**config.mk**
```make
export PLATFORM = asap7
export DESIGN_NAME = timer_ctrl_gen
export DESIGN_NICKNAME = d
export VERILOG_FILES = /design/src/rtl/timer_ctrl_gen.sv
export SDC_FILE = /design/constraint.sdc
export NUM_CORES = 1
export LEC_CHECK = 0
export CORE_UTILIZATION = 25
export CORNER = TC
export CTS_BUF_LIST = BUFx4_ASAP7_75t_R BUFx8_ASAP7_75t_R BUFx16f_ASAP7_75t_R
export CTS_CLUSTER_DIAMETER = 40
export DETAILED_ROUTE_END_ITERATION = 7
export DONT_BUFFER_PORTS = 1
export REMOVE_ABC_BUFFERS = 1
export SKIP_LAST_GASP = 1
export SYNTH_ARGS = -nofsm -noshare
export SYNTH_HDL_FRONTEND = slang
export SYNTH_SLANG_ARGS = --single-unit
```
**constraint.sdc**
```tcl
# times in ps, capacitances in fF
create_clock -name iClk -period 540 [get_ports iClk]
set_input_delay 162 -clock iClk [delete_from_list [all_inputs] [get_ports iClk]]
set_output_delay 162 -clock iClk [all_outputs]
set_load 0.5 [all_outputs]
```
**src/rtl/timer_ctrl_gen.sv**
```systemverilog
`default_nettype none
// ============================================================================
// Module   : timer_ctrl_gen
// Purpose  : Control FSM for a countdown timer with NUM_FIELDS editable
//            fields. It sequences IDLE/RUN/SET/END. It also provides a
//            wrap-around or saturating cursor, hold-to-auto-repeat on Up/Down,
//            a cursor blink phase, start inhibit at zero and an alarm
//            auto-dismiss timeout.
// Ports    : iClk, iRst_n (async, active-low), iTick (timebase strobe),
//            iTimer (mode qualifier), iSet (set switch level),
//            iEnd (count reached zero pulse), iZero (count is zero level),
//            iBtn_U/D/L/R (press pulses), iHold_U/D (button levels)
//            -> oRun, oClear, oField_Up, oField_Down, oSel, oBlink, oEnd
//            (all registered)
// Revision : 1.0 - initial release
// ============================================================================
module timer_ctrl_gen #(
    parameter int NUM_FIELDS  = 3,
    parameter int WRAP        = 1,
    parameter int REPEAT_DLY  = 500,
    parameter int REPEAT_RATE = 100,
    parameter int BLINK_HALF  = 250,
    parameter int ALARM_TICKS = 10000
) (
    input  logic                  iClk,
    input  logic                  iRst_n,
    input  logic                  iTick,
    input  logic                  iTimer,
    input  logic                  iSet,
    input  logic                  iEnd,
    input  logic                  iZero,
    input  logic                  iBtn_U,
    input  logic                  iBtn_D,
    input  logic                  iBtn_L,
    input  logic                  iBtn_R,
    input  logic                  iHold_U,
    input  logic                  iHold_D,
    output logic                  oRun,
    output logic                  oClear,
    output logic [NUM_FIELDS-1:0] oField_Up,
    output logic [NUM_FIELDS-1:0] oField_Down,
    output logic [NUM_FIELDS-1:0] oSel,
    output logic                  oBlink,
    output logic                  oEnd
);

    localparam logic [1:0] c_IDLE = 2'd0;
    localparam logic [1:0] c_RUN  = 2'd1;
    localparam logic [1:0] c_SET  = 2'd2;
    localparam logic [1:0] c_END  = 2'd3;

    localparam int CW = $clog2(NUM_FIELDS);
    localparam int HW = $clog2(REPEAT_DLY) + 1;
    localparam int BW = $clog2(BLINK_HALF) + 1;
    localparam int AW = $clog2(ALARM_TICKS) + 1;

    localparam logic [CW-1:0] c_LAST      = CW'(NUM_FIELDS - 1);
    localparam logic [HW-1:0] c_REP_DLY   = HW'(REPEAT_DLY);
    // Reload so that the next strobe lands REPEAT_RATE ticks later.
    localparam logic [HW-1:0] c_REP_LOAD  = (REPEAT_RATE >= REPEAT_DLY) ? '0
                                            : HW'(REPEAT_DLY - REPEAT_RATE);
    localparam logic [BW-1:0] c_BLINK     = BW'(BLINK_HALF);
    localparam logic [AW-1:0] c_ALARM     = AW'(ALARM_TICKS);
    localparam logic [NUM_FIELDS-1:0] c_ONE = {{(NUM_FIELDS-1){1'b0}}, 1'b1};

    logic [1:0]    r_state;
    logic [CW-1:0] r_cursor;
    logic [HW-1:0] r_holdCnt;
    logic [BW-1:0] r_blinkCnt;
    logic          r_blinkPhase;
    logic [AW-1:0] r_alarmCnt;

    logic [1:0]    w_nextState;
    logic [CW-1:0] w_nextCursor;
    logic          w_clear;
    logic          w_move;
    logic          w_bU, w_bD, w_bL, w_bR;
    logic          w_inSet;
    logic          w_alarmDone;
    logic [AW-1:0] w_alarmInc;
    logic [AW-1:0] w_alarmCntNext;
    logic [HW-1:0] w_holdInc;
    logic [HW-1:0] w_holdCntNext;
    logic          w_repUp, w_repDn;
    logic          w_up, w_dn;
    logic [BW-1:0] w_blinkInc;
    logic [BW-1:0] w_blinkCntNext;
    logic          w_blinkPhaseNext;

    // Buttons only count while timer mode is selected.
    assign w_bU = iBtn_U & iTimer;
    assign w_bD = iBtn_D & iTimer;
    assign w_bL = iBtn_L & iTimer;
    assign w_bR = iBtn_R & iTimer;

    assign w_alarmInc  = r_alarmCnt + 1'b1;
    assign w_alarmDone = (ALARM_TICKS != 0) && (r_state == c_END) && iTick
                         && (w_alarmInc == c_ALARM);

    // ------------------------------------------------------------------
    // State and cursor
    // ------------------------------------------------------------------
    always_comb begin
        w_nextState  = r_state;
        w_nextCursor = r_cursor;
        w_clear      = 1'b0;
        w_move       = 1'b0;
        case (r_state)
            c_IDLE: begin
                if (iSet && iTimer) begin
                    w_nextState  = c_SET;
                    w_nextCursor = '0;
                end else if (w_bL) begin
                    w_clear = 1'b1;
                end else if (w_bR && !iZero) begin
                    w_nextState = c_RUN;
                end
            end
            c_RUN: begin
                if (w_bR) begin
                    w_nextState = c_IDLE;
                end else if (iEnd) begin
                    w_nextState = c_END;
                end
            end
            c_SET: begin
                if (!iSet || !iTimer) begin
                    w_nextState = c_IDLE;
                end else if (w_bL && !w_bR) begin
                    if (r_cursor != c_LAST) begin
                        w_nextCursor = r_cursor + 1'b1;
                        w_move       = 1'b1;
                    end else if (WRAP != 0) begin
                        w_nextCursor = '0;
                        w_move       = 1'b1;
                    end
                end else if (w_bR && !w_bL) begin
                    if (r_cursor != '0) begin
                        w_nextCursor = r_cursor - 1'b1;
                        w_move       = 1'b1;
                    end else if (WRAP != 0) begin
                        w_nextCursor = c_LAST;
                        w_move       = 1'b1;
                    end
                end
            end
            c_END: begin
                if (w_bU || w_bD || w_bL || w_bR || w_alarmDone) begin
                    w_nextState = c_IDLE;
                end
            end
            default: w_nextState = c_IDLE;
        endcase
    end

    // Editing activity only while staying in SET; leaving SET wins over buttons.
    assign w_inSet = (r_state == c_SET) && (w_nextState == c_SET);

    // ------------------------------------------------------------------
    // Auto-repeat hold counter and Up/Down strobes
    // ------------------------------------------------------------------
    assign w_holdInc = r_holdCnt + 1'b1;

    always_comb begin
        w_holdCntNext = r_holdCnt;
        w_repUp       = 1'b0;
        w_repDn       = 1'b0;
        if (!w_inSet || w_bU || w_bD || !(iHold_U ^ iHold_D) || w_move) begin
            w_holdCntNext = '0;
        end else if (iTick) begin
            if (w_holdInc == c_REP_DLY) begin
                w_holdCntNext = c_REP_LOAD;
                w_repUp       = iHold_U;
                w_repDn       = iHold_D;
            end else begin
                w_holdCntNext = w_holdInc;
            end
        end
    end

    assign w_up = w_inSet && ((w_bU && !w_bD) || w_repUp);
    assign w_dn = w_inSet && ((w_bD && !w_bU) || w_repDn);

    // ------------------------------------------------------------------
    // Blink phase
    // ------------------------------------------------------------------
    assign w_blinkInc = r_blinkCnt + 1'b1;

    always_comb begin
        w_blinkCntNext   = r_blinkCnt;
        w_blinkPhaseNext = r_blinkPhase;
        if (!w_inSet || w_move || w_up || w_dn) begin
            // Edits force the field visible so the user sees the change.
            w_blinkCntNext   = '0;
            w_blinkPhaseNext = 1'b1;
        end else if (iTick) begin
            if (w_blinkInc >= c_BLINK) begin
                w_blinkCntNext   = '0;
                w_blinkPhaseNext = ~r_blinkPhase;
            end else begin
                w_blinkCntNext = w_blinkInc;
            end
        end
    end

    // ------------------------------------------------------------------
    // Alarm counter: counts only while remaining in END
    // ------------------------------------------------------------------
    always_comb begin
        w_alarmCntNext = '0;
        if ((r_state == c_END) && (w_nextState == c_END)) begin
            w_alarmCntNext = iTick ? w_alarmInc : r_alarmCnt;
        end
    end

    // ------------------------------------------------------------------
    // Registers and registered outputs
    // ------------------------------------------------------------------
    always_ff @(posedge iClk or negedge iRst_n) begin
        if (!iRst_n) begin
            r_state      <= c_IDLE;
            r_cursor     <= '0;
            r_holdCnt    <= '0;
            r_blinkCnt   <= '0;
            r_blinkPhase <= 1'b0;
            r_alarmCnt   <= '0;
            oRun         <= 1'b0;
            oClear       <= 1'b0;
            oField_Up    <= '0;
            oField_Down  <= '0;
            oSel         <= '0;
            oBlink       <= 1'b0;
            oEnd         <= 1'b0;
        end else begin
            r_state      <= w_nextState;
            r_cursor     <= w_nextCursor;
            r_holdCnt    <= w_holdCntNext;
            r_blinkCnt   <= w_blinkCntNext;
            r_blinkPhase <= w_blinkPhaseNext;
            r_alarmCnt   <= w_alarmCntNext;
            oRun         <= (w_nextState == c_RUN);
            oClear       <= w_clear;
            oField_Up    <= w_up ? (c_ONE << r_cursor) : '0;
            oField_Down  <= w_dn ? (c_ONE << r_cursor) : '0;
            oSel         <= (w_nextState == c_SET) ? (c_ONE << w_nextCursor) : '0;
            oBlink       <= (w_nextState == c_SET) ? w_blinkPhaseNext : 1'b1;
            oEnd         <= (w_nextState == c_END);
        end
    end

endmodule
`default_nettype wire

```
==> results.yml, run 1 <==
die:
  rows: 47
  fp.dieW_um: 14.9
  die_y_um: 14.9
  io_pins: 26
  initial_core_util_pct: 25.5
  coreArea_sq_um: 162
  die-area_sq_um: 221
cts:
  cts_sinks: 50
  cts_hold_buffers: 0
  cts_max_path_buffers: 2
  cts_tree: "done"
  post-cts-setup-buffer-count: 0
  htreeDepth: 2
  clock_latency_ps: 58
  cts_resized: 0
  numCtsBuffers: 5
  clock-root-buffer: "BUFx4"
  clk_pin_slew_ps: 27
synthesis:
  synthCells: 287
  ys_seq_area_share_pct: 45.8
  syn_area_sq_um: 41.4
  yosysUniqueCellTypes: 34
  syn_avg_cell_area_sq_um: 0.144
  yosysTopAreaCell: "DFFASRHQNx1"
  synth_comb_area_leader: "simple AND/OR/NAND/NOR gates"
  synth_top_area_share_pct: 45.8
  synthTopCellsByCount: "50 x DFFASRHQNx1, 34 x INVx1, 27 x AND3x1"
  synthAdderAreaFrac_pct: 0
  synth_ff_type: "DFFASRHQNx1"
  synth_simple_gate_area_share_pct: 30.0
  synth-compound-area-share_pct: 11.7
  ys_warn_count: 1
  async_flop_share_pct: 100
  synth_area_leaders: "DFFASRHQNx1 46%, AND3x1 5.7%, OR3x1 4.9%, AND2x2 4.0%, OAI21x1 3.9%"
  synth-xor-area-share_pct: 5.81
  yosysMostFrequentCell: "DFFASRHQNx1"
  ys_ff_latch: 50
drt:
  drtIter0Drc: 56
  wl_per_cell_um: 1.63
  detail_route.wirelength_um: 696
  ant_nets: 0
  first_pass_iters: 4
  drt-vias-per-instance: 6.27
  drc: 0
  vias: 2677
placed_design:
  port_buffers: 0
  dp_hpwl_um: 511
  place_congestion: 0.553
timing:
  post-route-min-period_ps: 347
  fin_crit_sh_pct: 64.3
  report.final.slew_viol_count: 0
  fmax_mhz: 2880
  setup_viol_count_final: 0
  clock_skew_ps: 4.10
  slew_headroom_pct: 73.7
  finalSetupTns_ps: 0
  worst_slew_pin_slew_ps: 84.2
  hold_viol: 0
  rsz0062_at_grt: "false"
cells_and_area:
  final_nets: 345
  drive_above_1_share_pct: 21.3
  n_antenna_cell: 0
  syn_to_final_growth_pct: 11.0
  final_util_pct: 28.3
setup_path:
  critPathMaxFanout: 9
  ff2ff_path_depth: 6
  crit_start: "iSet"
  startpoint_type: "input pin"
  crit_arrival_ps: 402
  worstPathRequired_ps: 595
  reg2reg_from: "r_cursor[1]"
  path_class: "input pin to flip-flop"
  crit-reg2reg-capture: "oSel[1]"
  worst_setup_path_end_kind: "flip-flop"
  rrSetupSlack_ps: 202
run_status:
  status: "finished clean"
worst_hold_path:
  hold_start: "r_alarmCnt[1]"
  min_path_type: "flip-flop to flip-flop"
  hold_depth: 2
  min_to: "r_alarmCnt[1]"
pwr:
  ir_drop_uv: 987
  p_leak_uw: 0.0301
  powerDensity_nw_per_um2: 2960
grt:
  grt_pass1_vias: 2501
  grt_use_total_pct: 3.97
  grt_overflow: 0
  grt_pass1_wl_mm: 1.17
  grt_max_degree: 51
job:
  maxCapViolations: 0
## power by group
part,switching (uW),internal [uW],leakage [uW]
Clock,35.0,24.4,0.000989
Combinational,8.24,4.89,0.0220
Sequential,1.40,61.9,0.00713
## cell families (layout without fill, tap and decap cells)
logic type / Yosys count / in the layout
other cells: 1 / 50
simple gates: 132 / 132
xor+xnor: 15 / 15
compound gates: 43 / 43
buf+inv: 46 / 43
flops: 50 / 50
## worst max-delay path, stage by stage
cell and delay, ps:
AND3x1 49, AND2x2 47, AND4x1 42, AND3x1 39, NOR2x1 31, AND2x2 31
## per-stage QoR
stage	power [uW]	hold slack (ps)	worst slack, ps	instances	instance area (sq um)
after floorplan	77.2	70.4	147	325	42.4
after global placement	78.4	73.5	132	419	45.1
after detailed placement	78.4	74.0	129	419	45.1
after CTS	137	72.7	194	427	46.0
after global routing	141	71.2	188	427	46.0
final	136	72.8	193	427	46.0
## registers in the layout, indices dropped and copies added, names as in the netlist
| register | count |
|---|---|
| r_alarmCnt | 15 |
| r_holdCnt | 10 |
| r_blinkCnt | 8 |
| oField_Down | 3 |
| oField_Up | 3 |
| oSel | 3 |
| r_cursor | 2 |
| r_state | 2 |
| oBlink | 1 |
| oClear | 1 |
| oEnd | 1 |
| oRun | 1 |
## how the worst max path moves through the flow
stage | cells after the start | slack (ps) | to
after floorplan | 6 | 147 | oField_Down[0]
after global placement | 6 | 132 | r_blinkCnt[7]
after detailed placement | 6 | 129 | r_blinkCnt[5]
after CTS | 6 | 194 | r_blinkCnt[7]
after global routing | 6 | 188 | r_blinkCnt[4]
final | 6 | 193 | r_blinkCnt[7]
## layer usage
| metal | vias up | track usage, % | wire length, um | part of all wire, % |
|---|---|---|---|---|
| M7 | - | 0 | 0 | 0 |
| M6 | 0 | 0 | 0 | 0 |
| M5 | 0 | 1.36 | 25 | 3.6 |
| M4 | 26 | 1.16 | 36 | 5.2 |
| M3 | 95 | 7.84 | 349 | 50 |
| M2 | 1534 | 8.97 | 284 | 41 |
| M1 | 1022 | - | - | - |
## layout make-up
| type | count | area, sq um |
|---|---|---|
| Tap cell | 94 | 2.74 |
| Sequential cell | 50 | 19.0 |
| Clock buffer | 6 | 0.685 |
| Fill cell | 706 | 116 |
| Tie cell | 50 | 2.19 |
| Multi-Input combinational cell | 190 | 19.7 |
| Inverter | 35 | 1.59 |
| Clock inverter | 2 | 0.146 |
## cell usage in the layout, fill, tap and decap left out, types with 2 or more instances in the layout
master,n
XOR2x2,9
XNOR2x2,6
AO32x1,2
NAND2x1,14
AO21x1,6
AND4x1,11
OA21x2,12
AND3x1,27
AND3x2,3
OAI21x1,14
TIEHIx1,50
AOI21x1,2
AND2x2,19
AND5x1,3
BUFx4,5
OR4x1,5
OR2x2,6
OR3x1,23
NOR2x1,13
OA211x2,3
OR5x1,5
DFFASRHQNx1,50
INVx1,34
Note: power is estimated with default switching activity, not from simulation.
==> inputs of run 2 (changes only) <==
==> constraint.sdc (replaced) <==
# times in ps, capacitances in fF
create_clock -name iClk -period 350 [get_ports iClk]
set_input_delay 105 -clock iClk [delete_from_list [all_inputs] [get_ports iClk]]
set_output_delay 105 -clock iClk [all_outputs]
set_load 0.5 [all_outputs]
==> run 2 against run 1 <==
  * Sequential power rose by 53%
  * Flip-flop and latch count did not move
  * Non-clock buffer count rose by 8
  * Worst hold slack got worse by 57 ps
  * Register-to-register slack got worse by 170 ps
  * Cell count rose by 1.9%
  * Clock-buffer cell count fell by 1
  * First-iteration DRC count rose by 7.1%
  * Total power rose by 52%
  * Utilization rose by 0.39 points
  * Die area did not move
  * Clock power rose by 47%
  * Largest power group unchanged
==> results.yml, run 2 (synthesized netlist as in run 1, its figures left out) <==
pwr:
  p_leak_uw: 0.0315
  combPwrFrac_pct: 10.9
  p_seq_share_pct: 46.7
  p_int_uw: 134
  powerDensity_nw_per_um2: 4440
  ir_drop_uv: 1540
  pwr-share-clk_pct: 42.4
  p_switching_uw: 72.7
  p_sw_share_pct: 35.2
grt:
  grt_pass1_wl_mm: 1.20
  grt_pass1_vias: 2495
  grt_overflow: 0
  grt_use_total_pct: 4.10
  grt_max_degree: 51
setup_path:
  startpoint_type: "flip-flop"
  crit_arrival_ps: 367
  worstPathRequired_ps: 396
  critPathMaxFanout: 6
  path_class: "flip-flop to flip-flop"
  cpMostUsedCell: "OR3x1"
  cpPeakStageDelay_ps: 79
  rrSetupSlack_ps: 29
  cp_slowest_cell: "DFFASRHQNx1"
  cp_cell_sequence: "OR4x1, OR3x1, OR2x2, OR3x1, XNOR2x2, AND2x2"
  worst_setup_path_end_kind: "flip-flop"
die:
  die_y_um: 14.9
  io_pins: 26
  die-area_sq_um: 221
  fp.dieW_um: 14.9
  coreArea_sq_um: 162
  initial_core_util_pct: 25.5
  rows: 47
cells_and_area:
  n_antenna_cell: 0
  multi_input_area_sq_um: 19.7
  seqCellArea_sq_um: 19.0
  syn_to_final_growth_pct: 12.5
  drive_above_1_share_pct: 23.2
  largest_register: "r_alarmCnt"
  layout_common_cells: "50 x DFFASRHQNx1, 50 x TIEHIx1, 34 x INVx1"
  top_regs: "r_alarmCnt x15, r_holdCnt x10, r_blinkCnt x8"
  largest_register_ffs: 15
  final_nets: 353
  fillerInstances: 726
drt:
  ant_nets: 0
  drtIter0Drc: 60
  drc: 0
  detail_route.wirelength_um: 727
  vias: 2674
  wl_per_cell_um: 1.67
  drt-vias-per-instance: 6.15
  first_pass_iters: 4
cts:
  post-cts-setup-buffer-count: 0
  cts_resized: 0
  numCtsBuffers: 5
  htreeDepth: 2
  cts_tree: "done"
  cts_max_path_buffers: 2
  clock-root-buffer: "BUFx4"
  clock_latency_ps: 61
  cts_sinks: 50
  clk_pin_slew_ps: 31
  cts_hold_buffers: 0
placed_design:
  port_buffers: 0
  dp_hpwl_um: 554
  place_congestion: 0.548
timing:
  slew_headroom_pct: 77.3
  post-route-min-period_ps: 321
  fin_crit_sh_pct: 91.7
  hold_viol: 0
  report.final.slew_viol_count: 0
  rsz0062_at_grt: "false"
  fmax_mhz: 3120
  clock_skew_ps: 5.16
  setup_viol_count_final: 0
  worst_slew_pin_slew_ps: 72.5
  holdWs_ps: 16.2
  finalSetupTns_ps: 0
job:
  maxCapViolations: 0
run_status:
  status: "finished clean"
worst_hold_path:
  min_path_type: "input pin to async pin"
-- run 2: cell count changes in the layout (fill, tap and decap cells not counted) --
cell | before | now
BUFx3 | 0 | 8
INVx5 | 1 | 2
BUFx8 | 1 | 0
-- run 2: critical path, delay by kind of cell (launching register included) --
kind,cells,cell delay [ps]
simple gates,5,194
flops,1,79
xor+xnor,1,32
-- run 2: area by class of cell --
| type | instances | area share, % |
|---|---|---|
| tie cells | 50 | 4.69 |
| flip-flops and latches | 50 | 40.7 |
| inverters | 35 | 3.41 |
| clock buffers | 5 | 1.10 |
| clock inverters | 3 | 0.532 |
| repair buffers | 8 | 1.50 |
| well taps | 94 | 5.88 |
| multi-input cells | 190 | 42.2 |
-- run 2: worst paths after layout --
kind / to / depth (start not counted) / startpoint
worst max-delay path: r_alarmCnt[12] / 6 / r_alarmCnt[5]
worst min-delay path: oField_Up[1] / 0 / iRst_n
worst max register to register: r_alarmCnt[12] / 6 / r_alarmCnt[5]
worst min register to register: r_alarmCnt[10] / 2 / r_alarmCnt[10]
max in group asynchronous: r_blinkCnt[4] / 0 / iRst_n
min in group iClk: oClear / 1 / iTimer
-- run 2: power by group through the flow --
stage / combinational [uW] / clock (uW) / sequential (uW)
6_report: 22.5 / 87.6 / 96.7
3_5_place_dp: 22.2 / 0 / 100
3_3_place_gp: 21.9 / 0 / 100
2_1_floorplan: 18.5 / 0 / 101
4_1_cts: 22.3 / 89.8 / 96.7
5_1_grt: 23.8 / 95.0 / 96.7
-- run 2: stage by stage --
| stage | utilization, % | cell area (sq um) | std cells | worst slack (ps) | total power (uW) |
|---|---|---|---|---|---|
| 4_1_cts | 28.7 | 46.6 | 435 | 28.7 | 209 |
| 5_1_grt | 28.7 | 46.6 | 435 | 21.2 | 216 |
| 3_3_place_gp | 28.2 | 45.8 | 427 | 23.2 | 122 |
| 2_1_floorplan | - | 42.4 | 325 | 14.4 | 119 |
| 3_5_place_dp | 28.2 | 45.8 | 427 | 19.8 | 122 |
| 6_report | 28.7 | 46.6 | 435 | 29.1 | 207 |
-- run 2: per-layer routing --
layer	wire, um	up-vias	global-route usage [%]
M4	46	25	1.29
M3	371	118	8.27
M6	0	0	0
M1	-	1038	-
M2	285	1493	9.10
M7	0	-	0
M5	24	0	1.30
==> inputs of run 3 (changes only) <==
--- a/config.mk
+++ b/config.mk
@@ -11,6 +11,7 @@
 export CTS_CLUSTER_DIAMETER = 40
 export DETAILED_ROUTE_END_ITERATION = 7
 export DONT_BUFFER_PORTS = 1
+export RECOVER_POWER = 50
 export REMOVE_ABC_BUFFERS = 1
 export SKIP_LAST_GASP = 1
 export SYNTH_ARGS = -nofsm -noshare
==> constraint.sdc (replaced) <==
# times in ps, capacitances in fF
create_clock -name iClk -period 350 [get_ports iClk]
set_input_delay 105 -clock iClk [delete_from_list [all_inputs] [get_ports iClk]]
set_output_delay 105 -clock iClk [all_outputs]
set_load 10 [all_outputs]
==> run 3 against run 2 <==
  * Via count is the same
  * Wire length did not move
  * Final area is essentially flat
  * Clock power is essentially flat
  * Combinational power is 12% higher
  * Largest cell class unchanged
  * Largest power group unchanged
  * Highest routed layer unchanged
==> results.yml, run 3 (synthesized netlist as in run 1, its figures left out) <==
cts:
  cts_tree: "done"
  cts_hold_buffers: 0
  clock-root-buffer: "BUFx4"
  htreeDepth: 2
  clk_pin_slew_ps: 31
  cts_sinks: 50
  post-cts-setup-buffer-count: 0
  numCtsBuffers: 5
  cts_max_path_buffers: 2
  cts_resized: 0
  clock_latency_ps: 61
die:
  fp.dieW_um: 14.9
  io_pins: 26
  coreArea_sq_um: 162
  rows: 47
  die_y_um: 14.9
  initial_core_util_pct: 25.5
  die-area_sq_um: 221
timing:
  fmax_mhz: 3120
  hold_viol: 0
  worst_slew_pin_slew_ps: 97.9
  post-route-min-period_ps: 321
  finalWorstSetupSlack_ps: 29.1
  report.final.slew_viol_count: 0
  finalSetupTns_ps: 0
  setup_viol_count_final: 0
  rsz0062_at_grt: "false"
  slew_headroom_pct: 69.4
  clock_skew_ps: 5.16
  fin_crit_sh_pct: 91.7
cells_and_area:
  drive_above_1_share_pct: 23.2
  fillerInstances: 727
  top_regs: "r_alarmCnt x15, r_holdCnt x10, r_blinkCnt x8"
  syn_to_final_growth_pct: 12.5
  largest_register_ffs: 15
  n_antenna_cell: 0
  multi_input_area_sq_um: 19.7
  seqCellArea_sq_um: 19.0
  final_nets: 353
  layout_common_cells: "50 x DFFASRHQNx1, 50 x TIEHIx1, 34 x INVx1"
  largest_register: "r_alarmCnt"
pwr:
  powerDensity_nw_per_um2: 4500
  ir_drop_uv: 1540
  p_leak_uw: 0.0314
setup_path:
  crit_start: "r_alarmCnt[5]"
  reg2reg_from: "r_alarmCnt[5]"
  worst_setup_path_end_kind: "flip-flop"
  path_class: "flip-flop to flip-flop"
  worstPathRequired_ps: 396
  crit-reg2reg-capture: "r_alarmCnt[12]"
  ff2ff_path_depth: 6
  crit_path_end: "r_alarmCnt[12]"
  crit_arrival_ps: 367
  startpoint_type: "flip-flop"
  critPathMaxFanout: 6
  rrSetupSlack_ps: 29
placed_design:
  port_buffers: 0
  place_congestion: 0.548
  dp_hpwl_um: 554
  place_ws_ps: 19.8
job:
  maxCapViolations: 0
grt:
  grt_pass1_vias: 2495
  grt_overflow: 0
  grt_use_total_pct: 4.10
  grt_max_degree: 51
  grt_pass1_wl_mm: 1.20
drt:
  drt-vias-per-instance: 6.15
  first_pass_iters: 4
  drtIter0Drc: 60
  vias: 2674
  detail_route.wirelength_um: 727
  wl_per_cell_um: 1.67
  ant_nets: 0
  drc: 0
run_status:
  status: "finished clean"
worst_hold_path:
  min_path_type: "input pin to async pin"
-- run 3: worst max-delay path: stages (launching register included) --
cell and delay (ps):
DFFASRHQNx1 79, OR4x1 53, OR3x1 44, OR2x2 38, OR3x1 41, XNOR2x2 32
AND2x2 19
-- run 3: through the flow --
stage / instance area (sq um) / hold WS, ps / utilization [%] / power (uW) / cells
after floorplan: 42.4 / 70.4 / - / 122 / 325
after global placement: 45.8 / 72.9 / 28.2 / 125 / 427
after detailed placement: 45.8 / 75.0 / 28.2 / 125 / 427
after CTS: 46.6 / 15.0 / 28.7 / 211 / 435
after global routing: 46.6 / 12.4 / 28.7 / 218 / 435
final: 46.6 / 16.2 / 28.7 / 209 / 435
-- run 3: how the worst min path moves through the flow --
stage | start | end
floorplan | r_alarmCnt[1] | r_alarmCnt[1]
global placement | r_alarmCnt[10] | r_alarmCnt[10]
detailed placement | r_alarmCnt[1] | r_alarmCnt[1]
CTS | iRst_n | oField_Up[1]
global route | iRst_n | oSel[2]
finish | iRst_n | oField_Up[1]
-- run 3: area by class of cell --
type / instances / area share, %
Multi-Input combinational cell: 190 / 42.2
Sequential cell: 50 / 40.7
Tap cell: 94 / 5.88
Tie cell: 50 / 4.69
Inverter: 35 / 3.41
Timing Repair Buffer: 8 / 1.47
Clock buffer: 5 / 1.10
Clock inverter: 3 / 0.532
-- run 3: metal layers --
layer / global-route usage [%] / wire length (um) / vias up
M1: - / - / 1038
M2: 9.10 / 285 / 1493
M3: 8.27 / 371 / 118
M4: 1.29 / 46 / 25
M5: 1.30 / 24 / 0
M6: 0 / 0 / 0
M7: 0 / 0 / -
-- run 3: power by group --
part | leakage (uW) | internal (uW) | total, uW | switching, uW
registers | 0.00713 | 95.4 | 96.7 | 1.25
logic | 0.0234 | 8.49 | 25.2 | 16.7
clock network | 0.000878 | 30.1 | 87.6 | 57.5
